The PDK used here is ASAP7 with modified .lib files: the timing, capacitance and power values were changed, while the .lef, .gds and wire RC files are unchanged. All results below are for the modified .lib, and differ from what the original PDK gives.

## src/rtl/led_flash_multi.sv

```systemverilog
// led_flash_multi
//   Multi-channel LED flasher. A shared prescaler divides clk down to a
//   tick of TICK_HZ. Each channel runs independently as OFF, ON, BLINK
//   (50% duty, half-period counted in ticks) or PULSE (a single flash
//   that turns itself off).
//
// Ports
//   clk              system clock
//   rst              synchronous active-high reset
//   cfg_valid        config write request
//   cfg_ready        block can accept config (registered)
//   cfg_chan         channel index to configure
//   cfg_mode         0=OFF, 1=ON, 2=BLINK, 3=PULSE
//   cfg_half_period  phase length in ticks (0 is treated as 1)
//   cfg_err          one-cycle pulse: accepted write named a missing channel
//   led              LED drive, bit i = channel i (registered)
//   busy             bit i high while channel i runs a PULSE
//
// Config handshake: a write is accepted on a rising edge of clk where
// cfg_valid and cfg_ready are both high. cfg_ready rises on the first edge
// after reset is released and then stays high, so the producer may hold
// cfg_valid for one cycle per write. cfg_chan/cfg_mode/cfg_half_period are
// only looked at on an accepting edge.
module led_flash_multi #(
    parameter int CLK_HZ   = 100_000_000,
    parameter int TICK_HZ  = 1000,
    parameter int N_LEDS   = 4,
    parameter int PERIOD_W = 12,
    localparam int CW      = (N_LEDS > 1) ? $clog2(N_LEDS) : 1
) (
    input  logic                clk,
    input  logic                rst,
    input  logic                cfg_valid,
    output logic                cfg_ready,
    input  logic [CW-1:0]       cfg_chan,
    input  logic [1:0]          cfg_mode,
    input  logic [PERIOD_W-1:0] cfg_half_period,
    output logic                cfg_err,
    output logic [N_LEDS-1:0]   led,
    output logic [N_LEDS-1:0]   busy
);

    localparam int DIV = CLK_HZ / TICK_HZ;
    localparam int PW  = (DIV > 1) ? $clog2(DIV) : 1;

    localparam logic [1:0] MODE_OFF   = 2'd0;
    localparam logic [1:0] MODE_ON    = 2'd1;
    localparam logic [1:0] MODE_BLINK = 2'd2;
    localparam logic [1:0] MODE_PULSE = 2'd3;

    generate
        if (DIV < 2) begin : g_div_check
            $error("led_flash_multi: CLK_HZ/TICK_HZ must be at least 2");
        end
        if (N_LEDS < 1 || N_LEDS > 16) begin : g_nleds_check
            $error("led_flash_multi: N_LEDS must be in 1..16");
        end
    endgenerate

    // ------------------------------------------------------------------
    // Shared prescaler: free running, only reset clears it
    // ------------------------------------------------------------------
    logic [PW-1:0] pre_q;
    logic          tick;

    assign tick = (pre_q == PW'(DIV - 1));

    always_ff @(posedge clk) begin
        if (rst) begin
            pre_q <= '0;
        end else if (tick) begin
            pre_q <= '0;
        end else begin
            pre_q <= pre_q + PW'(1);
        end
    end

    // ------------------------------------------------------------------
    // Per-channel state
    // ------------------------------------------------------------------
    logic [1:0]          mode_q [N_LEDS];
    logic [1:0]          mode_n [N_LEDS];
    logic [PERIOD_W-1:0] hp_q   [N_LEDS];
    logic [PERIOD_W-1:0] hp_n   [N_LEDS];
    logic [PERIOD_W-1:0] cnt_q  [N_LEDS];
    logic [PERIOD_W-1:0] cnt_n  [N_LEDS];
    logic [N_LEDS-1:0]   led_q, led_n;
    logic [N_LEDS-1:0]   busy_q, busy_n;
    logic                ready_q;
    logic                err_q, err_n;

    logic                accept;
    logic                chan_ok;
    logic [PERIOD_W-1:0] cfg_hp;

    assign accept  = cfg_valid && ready_q;
    assign chan_ok = (32'(cfg_chan) < N_LEDS);
    assign cfg_hp  = (cfg_half_period == '0) ? PERIOD_W'(1) : cfg_half_period;

    // State register
    always_ff @(posedge clk) begin
        if (rst) begin
            for (int i = 0; i < N_LEDS; i++) begin
                mode_q[i] <= MODE_OFF;
                hp_q[i]   <= PERIOD_W'(1);
                cnt_q[i]  <= '0;
            end
            led_q   <= '0;
            busy_q  <= '0;
            ready_q <= 1'b0;
            err_q   <= 1'b0;
        end else begin
            for (int i = 0; i < N_LEDS; i++) begin
                mode_q[i] <= mode_n[i];
                hp_q[i]   <= hp_n[i];
                cnt_q[i]  <= cnt_n[i];
            end
            led_q   <= led_n;
            busy_q  <= busy_n;
            ready_q <= 1'b1;
            err_q   <= err_n;
        end
    end

    // Next-state logic
    always_comb begin
        for (int i = 0; i < N_LEDS; i++) begin
            mode_n[i] = mode_q[i];
            hp_n[i]   = hp_q[i];
            cnt_n[i]  = cnt_q[i];
        end
        led_n  = led_q;
        busy_n = busy_q;
        err_n  = accept && !chan_ok;

        for (int i = 0; i < N_LEDS; i++) begin
            // Phase counting only runs in BLINK and PULSE; OFF/ON keep
            // the counter parked at zero.
            if (tick && (mode_q[i] == MODE_BLINK || mode_q[i] == MODE_PULSE)) begin
                if (cnt_q[i] == hp_q[i] - PERIOD_W'(1)) begin
                    cnt_n[i] = '0;
                    if (mode_q[i] == MODE_BLINK) begin
                        led_n[i] = ~led_q[i];
                    end else begin
                        led_n[i]  = 1'b0;
                        busy_n[i] = 1'b0;
                        mode_n[i] = MODE_OFF;
                    end
                end else begin
                    cnt_n[i] = cnt_q[i] + PERIOD_W'(1);
                end
            end

            // A write to this channel overrides whatever the tick did.
            if (accept && chan_ok && (cfg_chan == CW'(i))) begin
                mode_n[i] = cfg_mode;
                hp_n[i]   = cfg_hp;
                cnt_n[i]  = '0;
                led_n[i]  = (cfg_mode != MODE_OFF);
                busy_n[i] = (cfg_mode == MODE_PULSE);
            end
        end
    end

    // Outputs
    assign cfg_ready = ready_q;
    assign cfg_err   = err_q;
    assign led       = led_q;
    assign busy      = busy_q;

endmodule

```

## config.mk

```make
export PLATFORM = asap7
export DESIGN_NAME = led_flash_multi
export DESIGN_NICKNAME = d
export VERILOG_FILES = /design/src/rtl/led_flash_multi.sv
export SDC_FILE = /design/constraint.sdc
export NUM_CORES = 1
export LEC_CHECK = 0
export BUFFER_PORTS_ARGS = -buffer_cell BUFx2_ASAP7_75t_R
export CORE_ASPECT_RATIO = 2
export CORE_MARGIN = 2
export CORE_UTILIZATION = 55
export CORNER = TC
export CTS_CLUSTER_SIZE = 8
export DETAILED_ROUTE_END_ITERATION = 8
export PLACE_DENSITY_LB_ADDON = 0.1
export RECOVER_POWER = 50
export SLEW_MARGIN = 5
export SYNTH_ARGS = -nofsm -noshare
export SYNTH_HDL_FRONTEND = slang
export SYNTH_SLANG_ARGS = --single-unit
export TC_NLDM_LIB_FILES = /design/modified/asap7sc7p5t_AO_RVT_TT_nldm_211120.lib /design/modified/asap7sc7p5t_INVBUF_RVT_TT_nldm_220122.lib /design/modified/asap7sc7p5t_OA_RVT_TT_nldm_211120.lib /design/modified/asap7sc7p5t_SIMPLE_RVT_TT_nldm_211120.lib /design/modified/asap7sc7p5t_SEQ_RVT_TT_nldm_220123.lib
```

## constraint.sdc

```tcl
# times in ps, capacitances in fF
create_clock -name clk -period 2300 [get_ports clk]
set_input_delay 230 -clock clk [delete_from_list [all_inputs] [get_ports clk]]
set_output_delay 230 -clock clk [all_outputs]
set_load 5 [all_outputs]
```

## asap7_excerpts/config.mk

```make
# Excerpt of asap7/config.mk
# The design's config.mk overrides what is set with ?=.
export DONT_USE_CELLS          = *x1p*_ASAP7* *xp*_ASAP7*
export DONT_USE_CELLS          += SDF* ICG*
export MIN_ROUTING_LAYER       ?= M2
export MIN_CLK_ROUTING_LAYER   ?= M4
export MAX_ROUTING_LAYER       ?= M7
```

## asap7_excerpts/tech.lef

```lef
# Excerpt of asap7/lef/asap7_tech_1x_201209.lef
LAYER M1
  TYPE ROUTING ;
  DIRECTION VERTICAL ;
  PITCH 0.036 ;
  WIDTH 0.018 ;
END M1
LAYER M2
  TYPE ROUTING ;
  DIRECTION HORIZONTAL ;
  WIDTH 0.018 ;
  PITCH 0.045 0.036 ;
END M2
LAYER M3
  TYPE ROUTING ;
  DIRECTION VERTICAL ;
  PITCH 0.036 ;
  WIDTH 0.018 ;
END M3
LAYER M4
  TYPE ROUTING ;
  DIRECTION HORIZONTAL ;
  PITCH 0.048 ;
  WIDTH 0.024 ;
END M4
LAYER M5
  TYPE ROUTING ;
  DIRECTION VERTICAL ;
  PITCH 0.048 ;
  WIDTH 0.024 ;
END M5
LAYER M6
  TYPE ROUTING ;
  DIRECTION HORIZONTAL ;
  PITCH 0.064 ;
  WIDTH 0.032 ;
END M6
LAYER M7
  TYPE ROUTING ;
  DIRECTION VERTICAL ;
  PITCH 0.064 ;
  WIDTH 0.032 ;
  TYPE ROUTING ;
  DIRECTION VERTICAL ;
END M7
# Excerpt of asap7/lef/asap7sc7p5t_28_R_1x_220121a.lef
SITE asap7sc7p5t
  CLASS CORE ;
  SIZE 0.054 BY 0.270 ;
END asap7sc7p5t
```

## asap7_excerpts/setRC.tcl

```tcl
# Excerpt of asap7/setRC.tcl
# Resistance in kohm and capacitance in fF, per um of wire. Final timing uses extracted values instead.
set_layer_rc -layer M2 -resistance 4.62311E-02 -capacitance 1.84542E-01
set_layer_rc -layer M3 -resistance 3.63251E-02 -capacitance 1.53955E-01
set_layer_rc -layer M4 -resistance 2.03083E-02 -capacitance 1.89434E-01
set_layer_rc -layer M5 -resistance 1.93005E-02 -capacitance 1.71593E-01
set_layer_rc -layer M6 -resistance 1.18619E-02 -capacitance 1.76146E-01
set_layer_rc -layer M7 -resistance 1.25311E-02 -capacitance 1.47030E-01
set_wire_rc -signal -resistance 3.23151E-02 -capacitance 1.73323E-01
set_wire_rc -clock -resistance 5.13971E-02 -capacitance 1.44549E-01
```

## asap7_excerpts/modified/cells.lib

```liberty
/* Modified .lib (not the original ASAP7 values) */
/* Excerpt of the modified library that the flow read. Cells: for some kinds of gate, the type with
   the most instances after synthesis of the first run. Some cells of the worst setup path after
   layout of the first run are included. Delay tables are given for some arcs of that path, cut to
   the rows and columns near its slews and loads. The other tables are samples, cut to their first
   index points. All files have the units and conditions of the first. Everything else is left out.
   */
/* /design/modified/asap7sc7p5t_AO_RVT_TT_nldm_211120.lib (modified) */
library (asap7sc7p5t_AO_RVT_TT_nldm_211120) {
  delay_model : table_lookup;
  capacitive_load_unit (1,ff);
  leakage_power_unit : "1pW";
  time_unit : "1ps";
  voltage_unit : "1V";
  nom_voltage : 0.7;
  lu_table_template (delay_template_7x7_x1) {
    variable_1 : input_net_transition;
    variable_2 : total_output_net_capacitance;
  }
  cell (AO21x1_ASAP7_75t_R) {
    area : 0.08748;
    leakage_power () {
      value : 297.266;
    }
    pin (Y) {
      direction : output;
      function : "(A1 * A2) + (B)";
      timing () {
        related_pin : "A1";
        timing_sense : positive_unate;
        timing_type : combinational;
        cell_rise (delay_template_7x7_x1) {
          index_1 ("5, 10");
          index_2 ("0.72, 1.44");
          values ( \
            "28.6084, 34.2235", \
            "30.5094, 36.1218" \
          );
        }
      }
    }
    pin (A1) {
      direction : input;
      capacitance : 0.706152;
    }
    pin (A2) {
      direction : input;
      capacitance : 0.723925;
    }
    pin (B) {
      direction : input;
      capacitance : 0.724836;
    }
  }
}
/* /design/modified/asap7sc7p5t_INVBUF_RVT_TT_nldm_220122.lib (modified) */
library (asap7sc7p5t_INVBUF_RVT_TT_nldm_211120) {
  lu_table_template (delay_template_7x7_x1) {
    variable_1 : input_net_transition;
    variable_2 : total_output_net_capacitance;
  }
  cell (BUFx2_ASAP7_75t_R) {
    area : 0.0729;
    leakage_power () {
      value : 163.711;
    }
    pin (Y) {
      direction : output;
      function : "A";
      timing () {
        related_pin : "A";
        timing_sense : positive_unate;
        timing_type : combinational;
        cell_rise (delay_template_7x7_x1) {
          index_1 ("5, 10, 20");
          index_2 ("1.44, 2.88");
          values ( \
            "18.6816, 22.3392", \
            "20.6426, 24.2234", \
            "24.2064, 27.8114" \
          );
        }
      }
    }
    pin (A) {
      direction : input;
      capacitance : 0.710591;
    }
  }
  cell (INVx1_ASAP7_75t_R) {
    area : 0.04374;
    leakage_power () {
      value : 119.2;
    }
    pin (Y) {
      direction : output;
      function : "!A";
      timing () {
        related_pin : "A";
        timing_sense : negative_unate;
        timing_type : combinational;
        cell_rise (delay_template_7x7_x1) {
          index_1 ("5, 10, 20");
          index_2 ("0.72, 1.44");
          values ( \
            "10.637, 15.1555", \
            "13.397, 17.8885", \
            "17.8535, 23.5136" \
          );
        }
      }
    }
    pin (A) {
      direction : input;
      capacitance : 0.613729;
    }
  }
}
/* /design/modified/asap7sc7p5t_OA_RVT_TT_nldm_211120.lib (modified) */
library (asap7sc7p5t_OA_RVT_TT_nldm_211120) {
  lu_table_template (delay_template_7x7_x1) {
    variable_1 : input_net_transition;
    variable_2 : total_output_net_capacitance;
  }
  cell (OA211x2_ASAP7_75t_R) {
    area : 0.11664;
    leakage_power () {
      value : 196.473;
    }
    pin (Y) {
      direction : output;
      function : "(A1 * B * C) + (A2 * B * C)";
      timing () {
        related_pin : "A1";
        timing_sense : positive_unate;
        timing_type : combinational;
        cell_rise (delay_template_7x7_x1) {
          index_1 ("5, 10, 20");
          index_2 ("1.44, 2.88");
          values ( \
            "38.5528, 44.6883", \
            "40.6177, 46.7609", \
            "45.1535, 51.2745" \
          );
        }
      }
    }
    pin (A1) {
      direction : input;
      capacitance : 0.527139;
    }
    pin (A2) {
      direction : input;
      capacitance : 0.558261;
    }
    pin (B) {
      direction : input;
      capacitance : 0.425317;
    }
    pin (C) {
      direction : input;
      capacitance : 0.43681;
    }
  }
}
/* /design/modified/asap7sc7p5t_SIMPLE_RVT_TT_nldm_211120.lib (modified) */
library (asap7sc7p5t_SIMPLE_RVT_TT_nldm_211120) {
  lu_table_template (delay_template_7x7_x1) {
    variable_1 : input_net_transition;
    variable_2 : total_output_net_capacitance;
  }
  power_lut_template (power_template_7x7_x1) {
    variable_1 : input_transition_time;
    variable_2 : total_output_net_capacitance;
  }
  cell (AND2x2_ASAP7_75t_R) {
    area : 0.08748;
    pin (Y) {
      direction : output;
      function : "(A * B)";
      timing () {
        related_pin : "A";
        timing_sense : positive_unate;
        timing_type : combinational;
        cell_fall (delay_template_7x7_x1) {
          index_1 ("80, 160");
          index_2 ("1.44, 2.88, 5.76");
          values ( \
            "57.1331, 61.8083, 69.4118", \
            "76.1933, 81.368, 89.4363" \
          );
        }
      }
    }
    pin (A) {
      direction : input;
      capacitance : 0.676656;
    }
    pin (B) {
      direction : input;
      capacitance : 0.736851;
    }
  }
  cell (AND3x1_ASAP7_75t_R) {
    area : 0.08748;
    leakage_power () {
      value : 215.626;
    }
    pin (Y) {
      direction : output;
      function : "(A * B * C)";
      internal_power () {
        related_pin : "C";
        rise_power (power_template_7x7_x1) {
          index_1 ("5, 10");
          index_2 ("0.72, 1.44, 2.88");
          values ( \
            "0.138456, 0.144495, 0.150987", \
            "0.133903, 0.139666, 0.146196" \
          );
        }
      }
    }
    pin (A) {
      direction : input;
      capacitance : 0.825657;
    }
    pin (B) {
      direction : input;
      capacitance : 0.774221;
    }
    pin (C) {
      direction : input;
      capacitance : 0.773206;
    }
  }
  cell (MAJx2_ASAP7_75t_R) {
    area : 0.13122;
    leakage_power () {
      value : 464.073;
    }
    pin (Y) {
      direction : output;
      function : "(A * B) + (A * C) + (B * C)";
      timing () {
        related_pin : "A";
        timing_sense : positive_unate;
        timing_type : combinational;
        cell_rise (delay_template_7x7_x1) {
          index_1 ("5, 10");
          index_2 ("1.44, 2.88");
          values ( \
            "26.6039, 31.3247", \
            "28.4149, 33.1263" \
          );
        }
      }
    }
    pin (A) {
      direction : input;
      capacitance : 0.699213;
    }
    pin (B) {
      direction : input;
      capacitance : 1.31942;
    }
    pin (C) {
      direction : input;
      capacitance : 1.12204;
    }
  }
  cell (NAND2x1_ASAP7_75t_R) {
    area : 0.08748;
    leakage_power () {
      value : 156.925;
    }
    pin (Y) {
      direction : output;
      function : "(!A) + (!B)";
      timing () {
        related_pin : "A";
        timing_sense : negative_unate;
        timing_type : combinational;
        cell_rise (delay_template_7x7_x1) {
          index_1 ("5, 10");
          index_2 ("0.72, 1.44, 2.88");
          values ( \
            "16.8109, 21.6129, 30.9789", \
            "19.5899, 24.5495, 33.8842" \
          );
        }
      }
      internal_power () {
        related_pin : "B";
        rise_power (power_template_7x7_x1) {
          index_1 ("5, 10");
          index_2 ("0.72, 1.44");
          values ( \
            "0.1842, 0.191528", \
            "0.176954, 0.182695" \
          );
        }
      }
    }
    pin (A) {
      direction : input;
      capacitance : 1.11891;
    }
    pin (B) {
      direction : input;
      capacitance : 1.11907;
    }
  }
  cell (NOR2x1_ASAP7_75t_R) {
    area : 0.08748;
    leakage_power () {
      value : 157.561;
    }
    pin (Y) {
      direction : output;
      function : "(!A * !B)";
      timing () {
        related_pin : "A";
        timing_sense : negative_unate;
        timing_type : combinational;
        cell_rise (delay_template_7x7_x1) {
          index_1 ("5, 10");
          index_2 ("0.72, 1.44, 2.88");
          values ( \
            "16.7131, 21.7654, 31.7185", \
            "19.4207, 24.5129, 34.5178" \
          );
        }
      }
    }
    pin (A) {
      direction : input;
      capacitance : 1.09148;
    }
    pin (B) {
      direction : input;
      capacitance : 1.10873;
    }
  }
  cell (OR3x1_ASAP7_75t_R) {
    area : 0.08748;
    leakage_power () {
      value : 116.568;
    }
    pin (Y) {
      direction : output;
      function : "(A) + (B) + (C)";
    }
    pin (A) {
      direction : input;
      capacitance : 0.845858;
    }
    pin (B) {
      direction : input;
      capacitance : 0.790879;
    }
    pin (C) {
      direction : input;
      capacitance : 0.791288;
    }
  }
  cell (OR4x2_ASAP7_75t_R) {
    area : 0.11664;
    pin (Y) {
      direction : output;
      function : "(A) + (B) + (C) + (D)";
      timing () {
        related_pin : "D";
        timing_sense : positive_unate;
        timing_type : combinational;
        cell_fall (delay_template_7x7_x1) {
          index_1 ("20, 40");
          index_2 ("5.76, 11.52");
          values ( \
            "116.106, 139.119", \
            "122.538, 145.619" \
          );
        }
      }
    }
    pin (A) {
      direction : input;
      capacitance : 0.84978;
    }
    pin (B) {
      direction : input;
      capacitance : 0.788755;
    }
    pin (C) {
      direction : input;
      capacitance : 0.784103;
    }
    pin (D) {
      direction : input;
      capacitance : 0.809005;
    }
  }
  cell (OR5x1_ASAP7_75t_R) {
    area : 0.11664;
    pin (Y) {
      direction : output;
      function : "(A) + (B) + (C) + (D) + (E)";
      timing () {
        related_pin : "B";
        timing_sense : positive_unate;
        timing_type : combinational;
        cell_fall (delay_template_7x7_x1) {
          index_1 ("80, 160");
          index_2 ("0.72, 1.44");
          values ( \
            "106.723, 115.707", \
            "128.833, 138.151" \
          );
        }
      }
      timing () {
        related_pin : "D";
        timing_sense : positive_unate;
        timing_type : combinational;
        cell_fall (delay_template_7x7_x1) {
          index_1 ("80, 160");
          index_2 ("5.76, 11.52, 23.04");
          values ( \
            "155.383, 194.964, 268.293", \
            "171.779, 212.097, 286.264" \
          );
        }
      }
    }
    pin (A) {
      direction : input;
      capacitance : 0.738825;
    }
    pin (B) {
      direction : input;
      capacitance : 0.671624;
    }
    pin (C) {
      direction : input;
      capacitance : 0.669249;
    }
    pin (D) {
      direction : input;
      capacitance : 0.670149;
    }
    pin (E) {
      direction : input;
      capacitance : 0.7235;
    }
  }
  cell (TIELOx1_ASAP7_75t_R) {
    area : 0.04374;
    leakage_power () {
      value : 1.9536;
    }
    pin (L) {
      direction : output;
      function : "0";
    }
  }
  cell (XNOR2x2_ASAP7_75t_R) {
    area : 0.16038;
    leakage_power () {
      value : 501.458;
    }
    pin (Y) {
      direction : output;
      function : "(A * B) + (!A * !B)";
      timing () {
        related_pin : "A";
        timing_sense : positive_unate;
        timing_type : combinational;
        when : "B";
        cell_rise (delay_template_7x7_x1) {
          index_1 ("5, 10, 20");
          index_2 ("1.44, 2.88");
          values ( \
            "41.1131, 48.0516", \
            "43.2808, 50.2184", \
            "47.5016, 54.4162" \
          );
        }
      }
    }
    pin (A) {
      direction : input;
      capacitance : 1.04074;
    }
    pin (B) {
      direction : input;
      capacitance : 1.00617;
    }
  }
}
/* /design/modified/asap7sc7p5t_SEQ_RVT_TT_nldm_220123.lib (modified) */
library (asap7sc7p5t_SEQ_RVT_TT_nldm_220123) {
  lu_table_template (delay_template_7x7) {
    variable_1 : input_net_transition;
    variable_2 : total_output_net_capacitance;
  }
  power_lut_template (passive_power_template_7x1) {
    variable_1 : input_transition_time;
  }
  cell (DFFHQNx1_ASAP7_75t_R) {
    area : 0.2916;
    leakage_power () {
      value : 289.469;
    }
    pin (QN) {
      direction : output;
      function : "IQN";
      timing () {
        related_pin : "CLK";
        timing_sense : non_unate;
        timing_type : rising_edge;
        cell_fall (delay_template_7x7) {
          index_1 ("10, 20, 40");
          index_2 ("1.44, 2.88, 5.76, 11.52");
          values ( \
            "86.9284, 100.734, 121.362, 155.602", \
            "92.3614, 106.164, 126.798, 161.05", \
            "101.706, 115.506, 136.143, 170.421" \
          );
        }
      }
    }
    pin (CLK) {
      direction : input;
      capacitance : 0.526957;
      internal_power () {
        when : "(!D * !QN)";
        fall_power (passive_power_template_7x1) {
          index_1 ("5, 10");
          values ( \
            "0.688604, 0.684486" \
          );
        }
      }
    }
    pin (D) {
      direction : input;
      capacitance : 0.620292;
    }
    ff (IQN,IQNN) {
      clocked_on : "CLK";
      next_state : "!D";
    }
  }
}
```

(results with the modified .lib)
* Word level (Yosys, flattened, before mapping) *
Memories as Yosys holds them, arrays and structs flattened.
Cells that the tools add are included.

operators by class
  add/sub/neg operators = 9
  equality and inequality tests = 21
  multiplexer cells = 80
  bitwise operators = 16
  reduce and logical (&&, ||, !) cells = 33

operator list
  operator               count
  $mux 12                25
  $add 12x1->12 const B  4
  $eq 12x12->1           4
  $sub 12x1->12 const B  4
  $mux 2                 20
  $mux 1                 35
  $eq 2x2->1 const B     11
  $reduce_bool 2->1      9
  $add 17x1->17 const B  1
  $eq 17x17->1 const B   1
  $logic_not 12->1       1
  $or 1x1->1             12
  $reduce_and 3->1       4
  $logic_and 1x1->1      9
  $ne 2x1->1 const B     4
  $reduce_and 2->1       4
  $logic_or 1x1->1       4
  $not 1->1              4
  $eq 2x1->1 const B     1
  $logic_not 2->1        1
  $reduce_or 2->1        1

storage, ports and cells
  flip-flop bits (word level) = 26
  RAM bits = 104
  output and inout bits = 10
  word-level logic and storage cells = 172
  memories kept = 3

memories
  memory  depth  width  rd ports  clocked after memory_dff  write ports  RTL line  text
  cnt_q   4      12     4         0                         4            85        logic [PERIOD_W-1:0] cnt_q [N_LEDS];
  hp_q    4      12     4         0                         4            83        logic [PERIOD_W-1:0] hp_q [N_LEDS];
  mode_q  4      2      4         0                         4            81        logic [1:0] mode_q [N_LEDS];

* Longest topological paths before layout *
Gate-level depths: netlist of the first run.
An unclocked memory read counts as a cell.

  depth in word-level cells = 7
  mapped depth = 9
  gate-level depth less buffers = 7

* Least setup slack after synthesis of the first run *
OpenSTA, ideal clock, no wires.

  path type = reg2reg
  start point = register pre_q[12]
  end point = memory cnt_q[0][9]
  setup time = 33.8 ps
  arrival = 780.5 ps
  required time = 2266.2 ps
  slack = 1485.7 ps
  stages on the path, launching flop included = 8
  buffers on the path = 0
  period minus slack after synthesis = 814.3 ps
  cell sequence = DFFHQNx1 > INVx2 > OR4x1 > OR5x1 > OR5x1 > OR5x1 > XOR2x2 > AND2x2

RTL lines
  element                   RTL line  text
  start: declaration        63        logic [PW-1:0] pre_q;
  start signal: assignment  74        pre_q <= pre_q + PW'(1);
  end: declaration          85

* Cells and area after synthesis of the first run, for the excerpt's cell types *
cells by type
  cell                           count  area (µm²)
  DFFHQNx1                       130    37.908
  NAND2x1                        89     7.786
  AND3x1                         78     6.823
  INVx1                          57     2.493
  OA211x2                        48     5.599
  XNOR2x2                        37     5.934
  OR3x1                          37     3.237
  BUFx2                          33     2.406
  AND2x2                         24     2.100
  OR5x1                          18     2.100
  NOR2x1                         18     1.575
  AO21x1                         11     0.962
  MAJx2                          1      0.131
  OR4x2                          1      0.117
  TIELOx1                        1      0.044
  types not in the excerpt (21)  209    25.442
  all cells                      792    104.655

* Slew, load and delay along the final worst setup path of the first run *
Loads are pin plus wire capacitance. Wire resistance can move a delay away from a plain table lookup.

launch
  path type = reg2reg
  launch clock arrival = 102.7 ps

arc by arc
  cell      timing arc  transitions   input wire delay (ps)  slew at the input (ps)  fanout  load capacitance (fF)  arc delay (ps)  arrival at the output (ps)
  DFFHQNx1  CLK -> QN   rise -> fall  0.0                    17.3                    5       4.82                   118.5           221.1
  OR5x1     D -> Y      fall -> fall  0.3                    82.4                    12      10.76                  189.7           411.1
  OR4x1     C -> Y      fall -> fall  0.8                    169.0                   5       6.50                   161.8           573.7
  OR3x1     C -> Y      fall -> fall  0.8                    108.7                   5       4.73                   114.8           689.3
  OR5x1     B -> Y      fall -> fall  0.3                    81.8                    1       0.89                   109.4           799.0
  OR4x2     D -> Y      fall -> fall  0.1                    35.3                    7       6.53                   123.5           922.6
  AND3x1    C -> Y      fall -> fall  0.9                    70.7                    11      10.12                  85.4            1008.9
  AND2x2    A -> Y      fall -> fall  1.6                    104.5                   1       0.72                   60.5            1071.0

end of the path
  arrival = 1071.1 ps
  required time = 2391.9 ps
  slack = 1320.8 ps

(results with the modified .lib)
==> impl_results.md, run 1 <==
* Status: finished, final reports clean
* Ys Warns at 1
* Post-synthesis net count at 811
* Max Buffers Root-to-Sink at 2
* CP max FO at 12
* CP Class: flop to flop
* Crit path DAT at 1071 ps
* Diode count at 0
* Worst VDD drop at 837.3 µV
* Setup_tns at 0 ps
* Rows at 71
* Tightest Pin Transition at 208.8 ps
* Pwr Density at 1643 mW/mm²
* Max Slew Vio Count at 0
* Clk sinks at 130
* CP peak stage delay at 190 ps
* Critical path capture point type: flop
* Die Width at 13.75 µm
* CTS H-tree lvls at 4
* Top_reg_cell synth: DFFHQNx1
* M4 Resource Use GR at 0.02124
* Worst Hold Path EP: led[2]
* Slowest library cell on the worst path: OR5x1
* I/O Pins at 29
* GRT Max-Usage Layer: M3
* Ratio of cells with drive above 1 in the final layout at 0.3175
* Clock latency on the worst-skew pair at 106 ps
* Clock transition at the registers of the reported paths at 17 ps
* RSZ-0062 raised after global routing: no
* Post-detail-place hpwl at 1.562 mm
* Post-CTS Setup Bufs at 0
* Inst Count DP at 932
* I/O Buffers at 27
* Total die area at 323.3 µm²
* Area Growth Syn to Fin at 9.181%
* Max-cap viol count at 0
* M2 GRT Util at 0.1503
* Via count at 7141
* Nets@finish at 828
* Syn Area/Cell at 0.1321 µm²
* Overall routing resource usage at 0.07891
* Grt ovf at 0
* Die Span Y at 23.51 µm
* CP most frequent cell: OR5x1
* Reg2reg end: cnt_q[0][9]
* Async S/R FF share, synth at 0
* Hold path depth at 1
* Post-Layout Cell Count at 964
* FMAX at 1021 MHz
* Reg2Reg Setup Slack at 1321 ps
* CTS tree: done
* Distinct cells, synth at 36
* Num CTS Buffers at 17
* Pleak at 172.7 nW
* Crit-path cells: OR5x1 -> OR4x1 -> OR3x1 -> OR5x1 -> OR4x2 -> AND3x1 -> AND2x2
* Worst Hold Class: flop to flop
* WL per Instance at 2.159 µm
* First-pass DRT Iterations at 4
* Hold_sp: led[2]
* Reg2Reg Depth at 7
* Reg-to-Reg Start: pre_q[0]
* Initial Util at 0.5648
* CP required at 2392 ps
* CP Launch Type: flop
* Fin crit period at 979.2 ps
* Slew HR at 0.3476
* # DRC at 0
* Tcrit/Tclk final at 0.4257
* Detail Route Antenna Nets at 0
* Core ar. at 185.3 µm²
* 1st-iter DRT viols at 236
* Most frequent cells in the layout: DFFHQNx1 (130), NAND2x1 (89), AND3x1 (78)
* Post-Syn Instances at 792
* #FFs+latches synth at 130
* Clk_skew at 9.265 ps
* Post-synthesis sequential area ratio at 0.3622
* Vias in the first global route at 6802
* Post-CTS sizing at 0
* Pin count of the biggest net entering global routing at 52
* Hold Buf Count CTS at 0
* Drt total wl at 2.081 mm
* First-pass GRT wire length at 3.338 mm
* GPL Wtd Cong at 0.5571
* Vias per inst at 7.408
* Fin. Hold Viols at 0
* Most common cell after layout, fill and taps aside: DFFHQNx1
* M3 Resource Use GR at 0.1830
* Mapped Area at 104.7 µm²
* Final setup viols at 0
* Root Buffer: BUFx4
## Yosys cell counts (all sizes together), types with 20 or more instances
| cell | instances | area share |
|---|---|---|
| AND2 | 24 | 0.020 |
| AND3 | 78 | 0.065 |
| AND4 | 28 | 0.027 |
| BUF | 34 | 0.024 |
| DFFHQN | 130 | 0.36 |
| INV | 58 | 0.024 |
| NAND2 | 89 | 0.074 |
| OA211 | 48 | 0.053 |
| OAI21 | 20 | 0.022 |
| OR2 | 35 | 0.029 |
| OR3 | 37 | 0.031 |
| OR4 | 25 | 0.025 |
| XNOR2 | 37 | 0.057 |
| XOR2 | 37 | 0.057 |
## how the worst max path moves through the flow
stage	startpoint	to	slack, ps	cells past startpoint
after floorplan	pre_q[12]	cnt_q[0][9]	1486	7
after global placement	pre_q[0]	cnt_q[0][9]	1349	7
after detailed placement	pre_q[0]	cnt_q[0][9]	1338	7
after CTS	pre_q[0]	cnt_q[0][9]	1331	7
after global routing	pre_q[0]	cnt_q[0][2]	1305	7
final	pre_q[0]	cnt_q[0][9]	1321	7
## through the flow
stage                 util  instance area [µm²]  worst slack, ps  power [mW]  hold slack, ps
floorplan                -                104.7             1486      0.1010           105.6
global placement    0.5868                108.7             1349      0.1032           109.0
detailed placement  0.5868                108.7             1338      0.1034           109.3
CTS                 0.6170                114.3             1331      0.1883           110.8
global route        0.6167                114.3             1305      0.1913           115.9
finish              0.6167                114.3             1321      0.1878           110.8
## worst max-delay path: cells and delay by family, from the launching register on
| kind | cells | cell delay [ps] |
|---|---|---|
| flops | 1 | 118 |
| simple gates | 7 | 845 |
## kinds of logic (layout without fill, tap and decap cells)
family	Yosys count	after routing	synth area share
other cells	1	1	0.0004179
fa+ha+maj	1	1	0.001254
compound gates	120	120	0.1399
buf+inv	92	122	0.04820
flops	130	130	0.3622
xor+xnor	74	74	0.1134
simple gates	374	374	0.3346
## report_power, final
| part | switching [mW] | total, mW | internal [mW] |
|---|---|---|---|
| registers | 0.00201 | 0.0844 | 0.0824 |
| logic | 0.00823 | 0.0162 | 0.00784 |
| clock network | 0.0311 | 0.0871 | 0.0560 |
## area by class of cell
class,count,area [µm²]
Clock inverter,6,0.4811
Timing Repair Buffer,32,2.362
Tie cell,1,0.04374
Tap cell,142,4.141
Clock buffer,26,5.118
Fill cell,992,71.03
Inverter,58,2.552
Multi-Input combinational cell,569,61.66
Sequential cell,130,37.91
## routing by layer
metal	up-vias	wire (µm)
M1	2845	-
M2	3999	733
M3	254	1188
M4	43	106
M5	0	54
M6	0	0
M7	-	0
## flip-flops by register name, summed over array words and instances (netlist names)
register   count
cfg_ready      1
pre_q         17
led            4
busy           4
mode_q         8
hp_q          48
cnt_q         48
No activity file was read; power rests on OpenSTA's default activity.
==> run 2: changes to the inputs <==
--- a/config.mk
+++ b/config.mk
@@ -5,6 +5,7 @@
 export SDC_FILE = /design/constraint.sdc
 export NUM_CORES = 1
 export LEC_CHECK = 0
+export ABC_AREA = 1
 export BUFFER_PORTS_ARGS = -buffer_cell BUFx2_ASAP7_75t_R
 export CORE_ASPECT_RATIO = 2
 export CORE_MARGIN = 2
==> constraint.sdc (replaced) <==
# times in ps, capacitances in fF
create_clock -name clk -period 817 [get_ports clk]
set_input_delay 81.7 -clock clk [delete_from_list [all_inputs] [get_ports clk]]
set_output_delay 81.7 -clock clk [all_outputs]
set_load 5 [all_outputs]
(results with the modified .lib)
==> run 2 against run 1 <==
Net effect:
- setup slack worse by 1200 ps
- largest power group is now registers
- critical endpoint is now cnt_q[0][8]
- register-to-register slack worse by 1200 ps
- highest routed layer is now M7
- critical path depth grew 4
==> impl_results.md, run 2 <==
* FF+latch area at 37.91 µm²
* Multi-input logic area at 75.64 µm²
* Critical path capture point type: flop
* Post-Syn Instances at 1093
* Final setup viols at 0
* Top_reg_cell synth: DFFHQNx1
* Pre-CTS setup slack at 145.5 ps
* Clock latency on the worst-skew pair at 108 ps
* CP max FO at 11
* Crit path DAT at 784 ps
* Post-layout util at 0.6139
* Reg2Reg Depth at 11
* #FFs+latches synth at 130
* Post-CTS sizing at 0
* Syn Area/Cell at 0.1147 µm²
* I/O Buffers at 27
* 1st-iter DRT viols at 125
* Post-synthesis net count at 1112
* First-pass GRT wire length at 3.832 mm
* Largest regs: cnt_q (48), hp_q (48), pre_q (17)
* Max-cap viol count at 0
* First-pass DRT Iterations at 3
* Async S/R FF share, synth at 0
* Rows at 78
* Clk_skew at 7.996 ps
* Fillers at 1305
* Fin crit period at 701.8 ps
* Post-CTS Setup Bufs at 0
* Most common cell after layout, fill and taps aside: INVx1
* Max Slew Vio Count at 0
* Area Growth Syn to Fin at 9.141%
* Yosys top cell area share at 0.3024
* Worst Hold Slack at 21.87 ps
* # DRC at 0
* Post-Layout Cell Count at 1294
* Fin. Hold Viols at 0
* Tightest Pin Transition at 238.4 ps
* PnR worst setup slack at 115.2 ps
* Overall routing resource usage at 0.08001
* Num CTS Buffers at 17
* CTS tree: done
* Total die area at 372.0 µm²
* Worst Hold Class: input pin to flop
* Post-synth top cells: INVx1 (218), AND3x1 (132), DFFHQNx1 (130)
* Non-Filler Cell Area, Final at 136.8 µm²
* Tot Pwr at 0.5087 mW
* Ratio of cells with drive above 1 in the final layout at 0.2144
* Inst Count DP at 1262
* Pin count of the biggest net entering global routing at 21
* WL per Instance at 1.856 µm
* Mapped Area at 125.4 µm²
* CP Launch Type: flop
* FMAX at 1425 MHz
* RSZ-0062 raised after global routing: no
* Slew HR at 0.2551
* Clock transition at the registers of the reported paths at 19 ps
* Nets@finish at 1144
* Worst VDD drop at 3137 µV
* Clk sinks at 130
* Area contributors post-synth: DFFHQNx1 (30%), AND3x1 (9.2%), NAND2x1 (8.1%)
* Die Span Y at 25.35 µm
* Hold Buf Count CTS at 0
* Post-detail-place hpwl at 1.950 mm
* Placed cell area at 131.0 µm²
* Hold path depth at 2
* Distinct cells, synth at 37
* Via count at 8528
* Die Width at 14.68 µm
* CP required at 900 ps
* Most frequent cells in the layout: INVx1 (218), AND3x1 (133), DFFHQNx1 (130)
* Pwr Density at 3718 mW/mm²
* Vias in the first global route at 8315
* Drt total wl at 2.402 mm
* Post-synthesis sequential area ratio at 0.3024
* CP Class: flop to flop
* Vias per inst at 6.590
* Diode count at 0
* Core ar. at 222.9 µm²
* Max Buffers Root-to-Sink at 2
* Root Buffer: BUFx4
* Grt ovf at 0
* Area leader, netlist: DFFHQNx1
* Status: finished, final reports clean
* Ys Warns at 1
* GPL Wtd Cong at 0.5972
* CTS H-tree lvls at 4
* Initial Util at 0.5625
* Tcrit/Tclk final at 0.8589
* Setup_tns at 0 ps
* I/O Pins at 29
* Detail Route Antenna Nets at 0
* Count leader, synth: INVx1
* Pleak at 234.0 nW
==> run 2: worst paths after layout <==
path | slack [ps] | to | startpoint
worst min register to register | 92 | mode_q[3][1] | mode_q[3][1]
worst max register to register | 115 | cnt_q[0][8] | pre_q[0]
worst max-delay path | 115 | cnt_q[0][8] | pre_q[0]
worst min-delay path | 22 | hp_q[2][2] | cfg_half_period[2]
==> run 2: cell families (layout without fill, tap and decap cells) <==
kind of cell / after synthesis / after routing / share of synthesized area
buffers and inverters: 249 / 294 / 0.09303
AOI/OAI and AO/OA: 208 / 208 / 0.1908
other: 1 / 1 / 0.0003489
xor gates and xnor gates: 53 / 53 / 0.06791
and+or+nand+nor: 452 / 452 / 0.3455
DFF: 130 / 130 / 0.3024
==> run 2: layout make-up <==
cell class | instances | share of cell area
clock buffers | 18 | 0.02589
clock inverters | 14 | 0.01811
inverters | 228 | 0.07395
multi-input cells | 713 | 0.5528
flip-flops and latches | 130 | 0.2770
well taps | 156 | 0.03324
tie cells | 1 | 0.0003197
repair buffers | 34 | 0.01865
==> run 2: critical path, stage by stage (launching register included) <==
cell and delay, ps:
DFFHQNx1 112, NOR2x1 55, AND3x1 87, AND3x1 81, AND3x1 48, BUFx3 37, INVx1 46, OR3x1 88
NAND2x1 34, AND3x1 48, NAND2x1 18, INVx1 18
==> run 2: power by group <==
| group | total (mW) | switching, mW | internal (mW) | leakage [nW] |
|---|---|---|---|---|
| Combinational | 0.0577 | 0.0337 | 0.0238 | 188 |
| Sequential | 0.232 | 0.00291 | 0.229 | 35.9 |
| Clock | 0.219 | 0.101 | 0.118 | 10.4 |
| Total | 0.509 | 0.137 | 0.371 | 234 |
==> run 2: routing by layer <==
metal,global-route usage,routed length [µm],vias up
M7,0.01620,59,-
M6,0.0003350,3,13
M5,0.02303,58,14
M4,0.02114,108,54
M3,0.1888,1361,221
M2,0.1383,810,4619
M1,-,-,3607
==> run 3: changes to the inputs <==
--- a/config.mk
+++ b/config.mk
@@ -5,10 +5,8 @@
 export SDC_FILE = /design/constraint.sdc
 export NUM_CORES = 1
 export LEC_CHECK = 0
-export ABC_AREA = 1
 export BUFFER_PORTS_ARGS = -buffer_cell BUFx2_ASAP7_75t_R
 export CORE_ASPECT_RATIO = 2
-export CORE_MARGIN = 2
 export CORE_UTILIZATION = 55
 export CORNER = TC
 export CTS_CLUSTER_SIZE = 8
(results with the modified .lib)
==> run 3 against run 2 <==
Net effect:
- worst hold slack better by 9.1 ps
- cell area shrank 15%
- critical path depth is 4 lower
- via count decreased by 15%
- wire length decreased by 10%
- setup slack got worse by 98 ps
- clock power increased by 24%
- first-iteration DRC count grew 41%
- sequential share of layout area rose by 4.8 points
- critical endpoint is now led[0]
==> impl_results.md, run 3 (synthesis gave the netlist of run 1 again) <==
* CP max FO at 7
* Vias in the first global route at 7039
* Overall routing resource usage at 0.1066
* 1st-iter DRT viols at 176
* Post-CTS Setup Bufs at 0
* GPL Wtd Cong at 0.5330
* I/O Pins at 29
* FMAX at 1250 MHz
* Post-detail-place hpwl at 1.591 mm
* CP Launch Type: flop
* Status: finished, final reports clean
* Num CTS Buffers at 17
* WL M3 at 1.245 mm
* Core ar. at 186.3 µm²
* Ratio of cells with drive above 1 in the final layout at 0.3365
* Pin count of the biggest net entering global routing at 68
* CP required at 894 ps
* Clock transition at the registers of the reported paths at 18 ps
* Pleak at 178.5 nW
* CTS H-tree lvls at 4
* Diode count at 0
* Slew HR at 0.1899
* Worst VDD drop at 2011 µV
* Crit path DAT at 877 ps
* Pwr Density at 4750 mW/mm²
* CTS tree: done
* Vias per inst at 7.406
* Worst Hold Class: input pin to flop
* Initial Util at 0.5617
* Post-CTS sizing at 0
* Final setup viols at 0
* Grt ovf at 0
* Max-cap viol count at 0
* Tightest Pin Transition at 259.2 ps
* Drt total wl at 2.162 mm
* Tcrit/Tclk final at 0.9793
* Fin crit period at 800.1 ps
* CP Class: flop to flop
* Clk sinks at 130
* Post-Layout Cell Count at 983
* Clock latency on the worst-skew pair at 106 ps
* First-pass GRT wire length at 3.392 mm
* WL per Instance at 2.199 µm
* Root Buffer: BUFx4
* RSZ-0062 raised after global routing: no
* Total die area at 252.8 µm²
* First-pass DRT Iterations at 4
* Max Buffers Root-to-Sink at 2
* Most frequent cells in the layout: DFFHQNx1 (130), NAND2x1 (89), AND3x1 (77)
* Fin. Hold Viols at 0
* # DRC at 0
* Detail Route Antenna Nets at 0
* Max Slew Vio Count at 0
* I/O Buffers at 27
* Clk_skew at 8.619 ps
* Setup_tns at 0 ps
* DR WL M4 at 132 µm
* Hold Buf Count CTS at 0
* Most common cell after layout, fill and taps aside: DFFHQNx1
* Critical path capture point type: flop
* Die Span Y at 21.51 µm
* M2 WL at 717 µm
* Nets@finish at 847
* Rows at 71
* Largest regs: cnt_q (48), hp_q (48), pre_q (17)
* Die Width at 11.75 µm
* Area Growth Syn to Fin at 11.54%
* Inst Count DP at 951
* Via count at 7280
[run 3: cell types whose count changed in the layout (fill, tap and decap cells not counted), sizes merged, moves of 25 or more]
cell	previous run	this run
INV	237	63
OAI21	84	20
AND3	139	78
AO22	48	2
OA211	4	48
AND2	66	24
NAND2	129	89
NOR2	51	18
OR2	5	35
XNOR2	10	37
BUF	52	77
[run 3: where the power goes]
group | leakage, nW | switching [mW] | internal, mW | total [mW]
Clock | 11.9 | 0.0927 | 0.178 | 0.271
Sequential | 36.0 | 0.00546 | 0.232 | 0.237
Combinational | 131 | 0.0238 | 0.0226 | 0.0465
Total | 179 | 0.122 | 0.432 | 0.554
[run 3: cell type report]
cell class | instances | area (µm²)
Fill cell | 986 | 69.60
Timing Repair Buffer | 51 | 3.980
Multi-Input combinational cell | 569 | 61.67
Inverter | 58 | 2.552
Clock inverter | 6 | 0.7873
Clock buffer | 26 | 5.642
Tie cell | 1 | 0.04374
Sequential cell | 130 | 37.91
Tap cell | 142 | 4.141
[run 3: worst max-delay path, stage by stage (launching register included)]
cell      delay (ps)
DFFHQNx1         104
OR5x1            111
OR4x1            129
OR3x1             91
OR5x1             97
OR4x2            125
NAND3x1           58
AND4x1            53
[run 3: metal layers]
layer | GRT usage | part of all wire
M2 | 0.2036 | 0.33
M7 | 0 | 0
M6 | 0 | 0
M4 | 0.02206 | 0.061
M5 | 0.03236 | 0.031
M3 | 0.2524 | 0.58
[run 3: final timing paths]
| kind | start | to | slack (ps) | cells after the start |
|---|---|---|---|---|
| max | pre_q[3] | led[0] | 17 | 7 |
| max reg2reg | pre_q[3] | led[0] | 17 | 7 |
| min reg2reg | led[2] | led[2] | 112 | 1 |
| min | cfg_half_period[11] | hp_q[3][11] | 31 | 2 |
[run 3: metrics by stage]
step                power (mW)  hold slack [ps]  instance area (µm²)  setup WS, ps    util
global placement        0.2912            108.5                110.4         26.09  0.5924
floorplan               0.2840            103.8                104.7         2.744       -
finish                  0.5545            30.96                116.7         16.89  0.6264
detailed placement      0.2918            110.7                110.4         13.10  0.5924
global route            0.5630            27.11                116.7         2.734  0.6264
CTS                     0.5556            28.26                116.8         3.861  0.6269
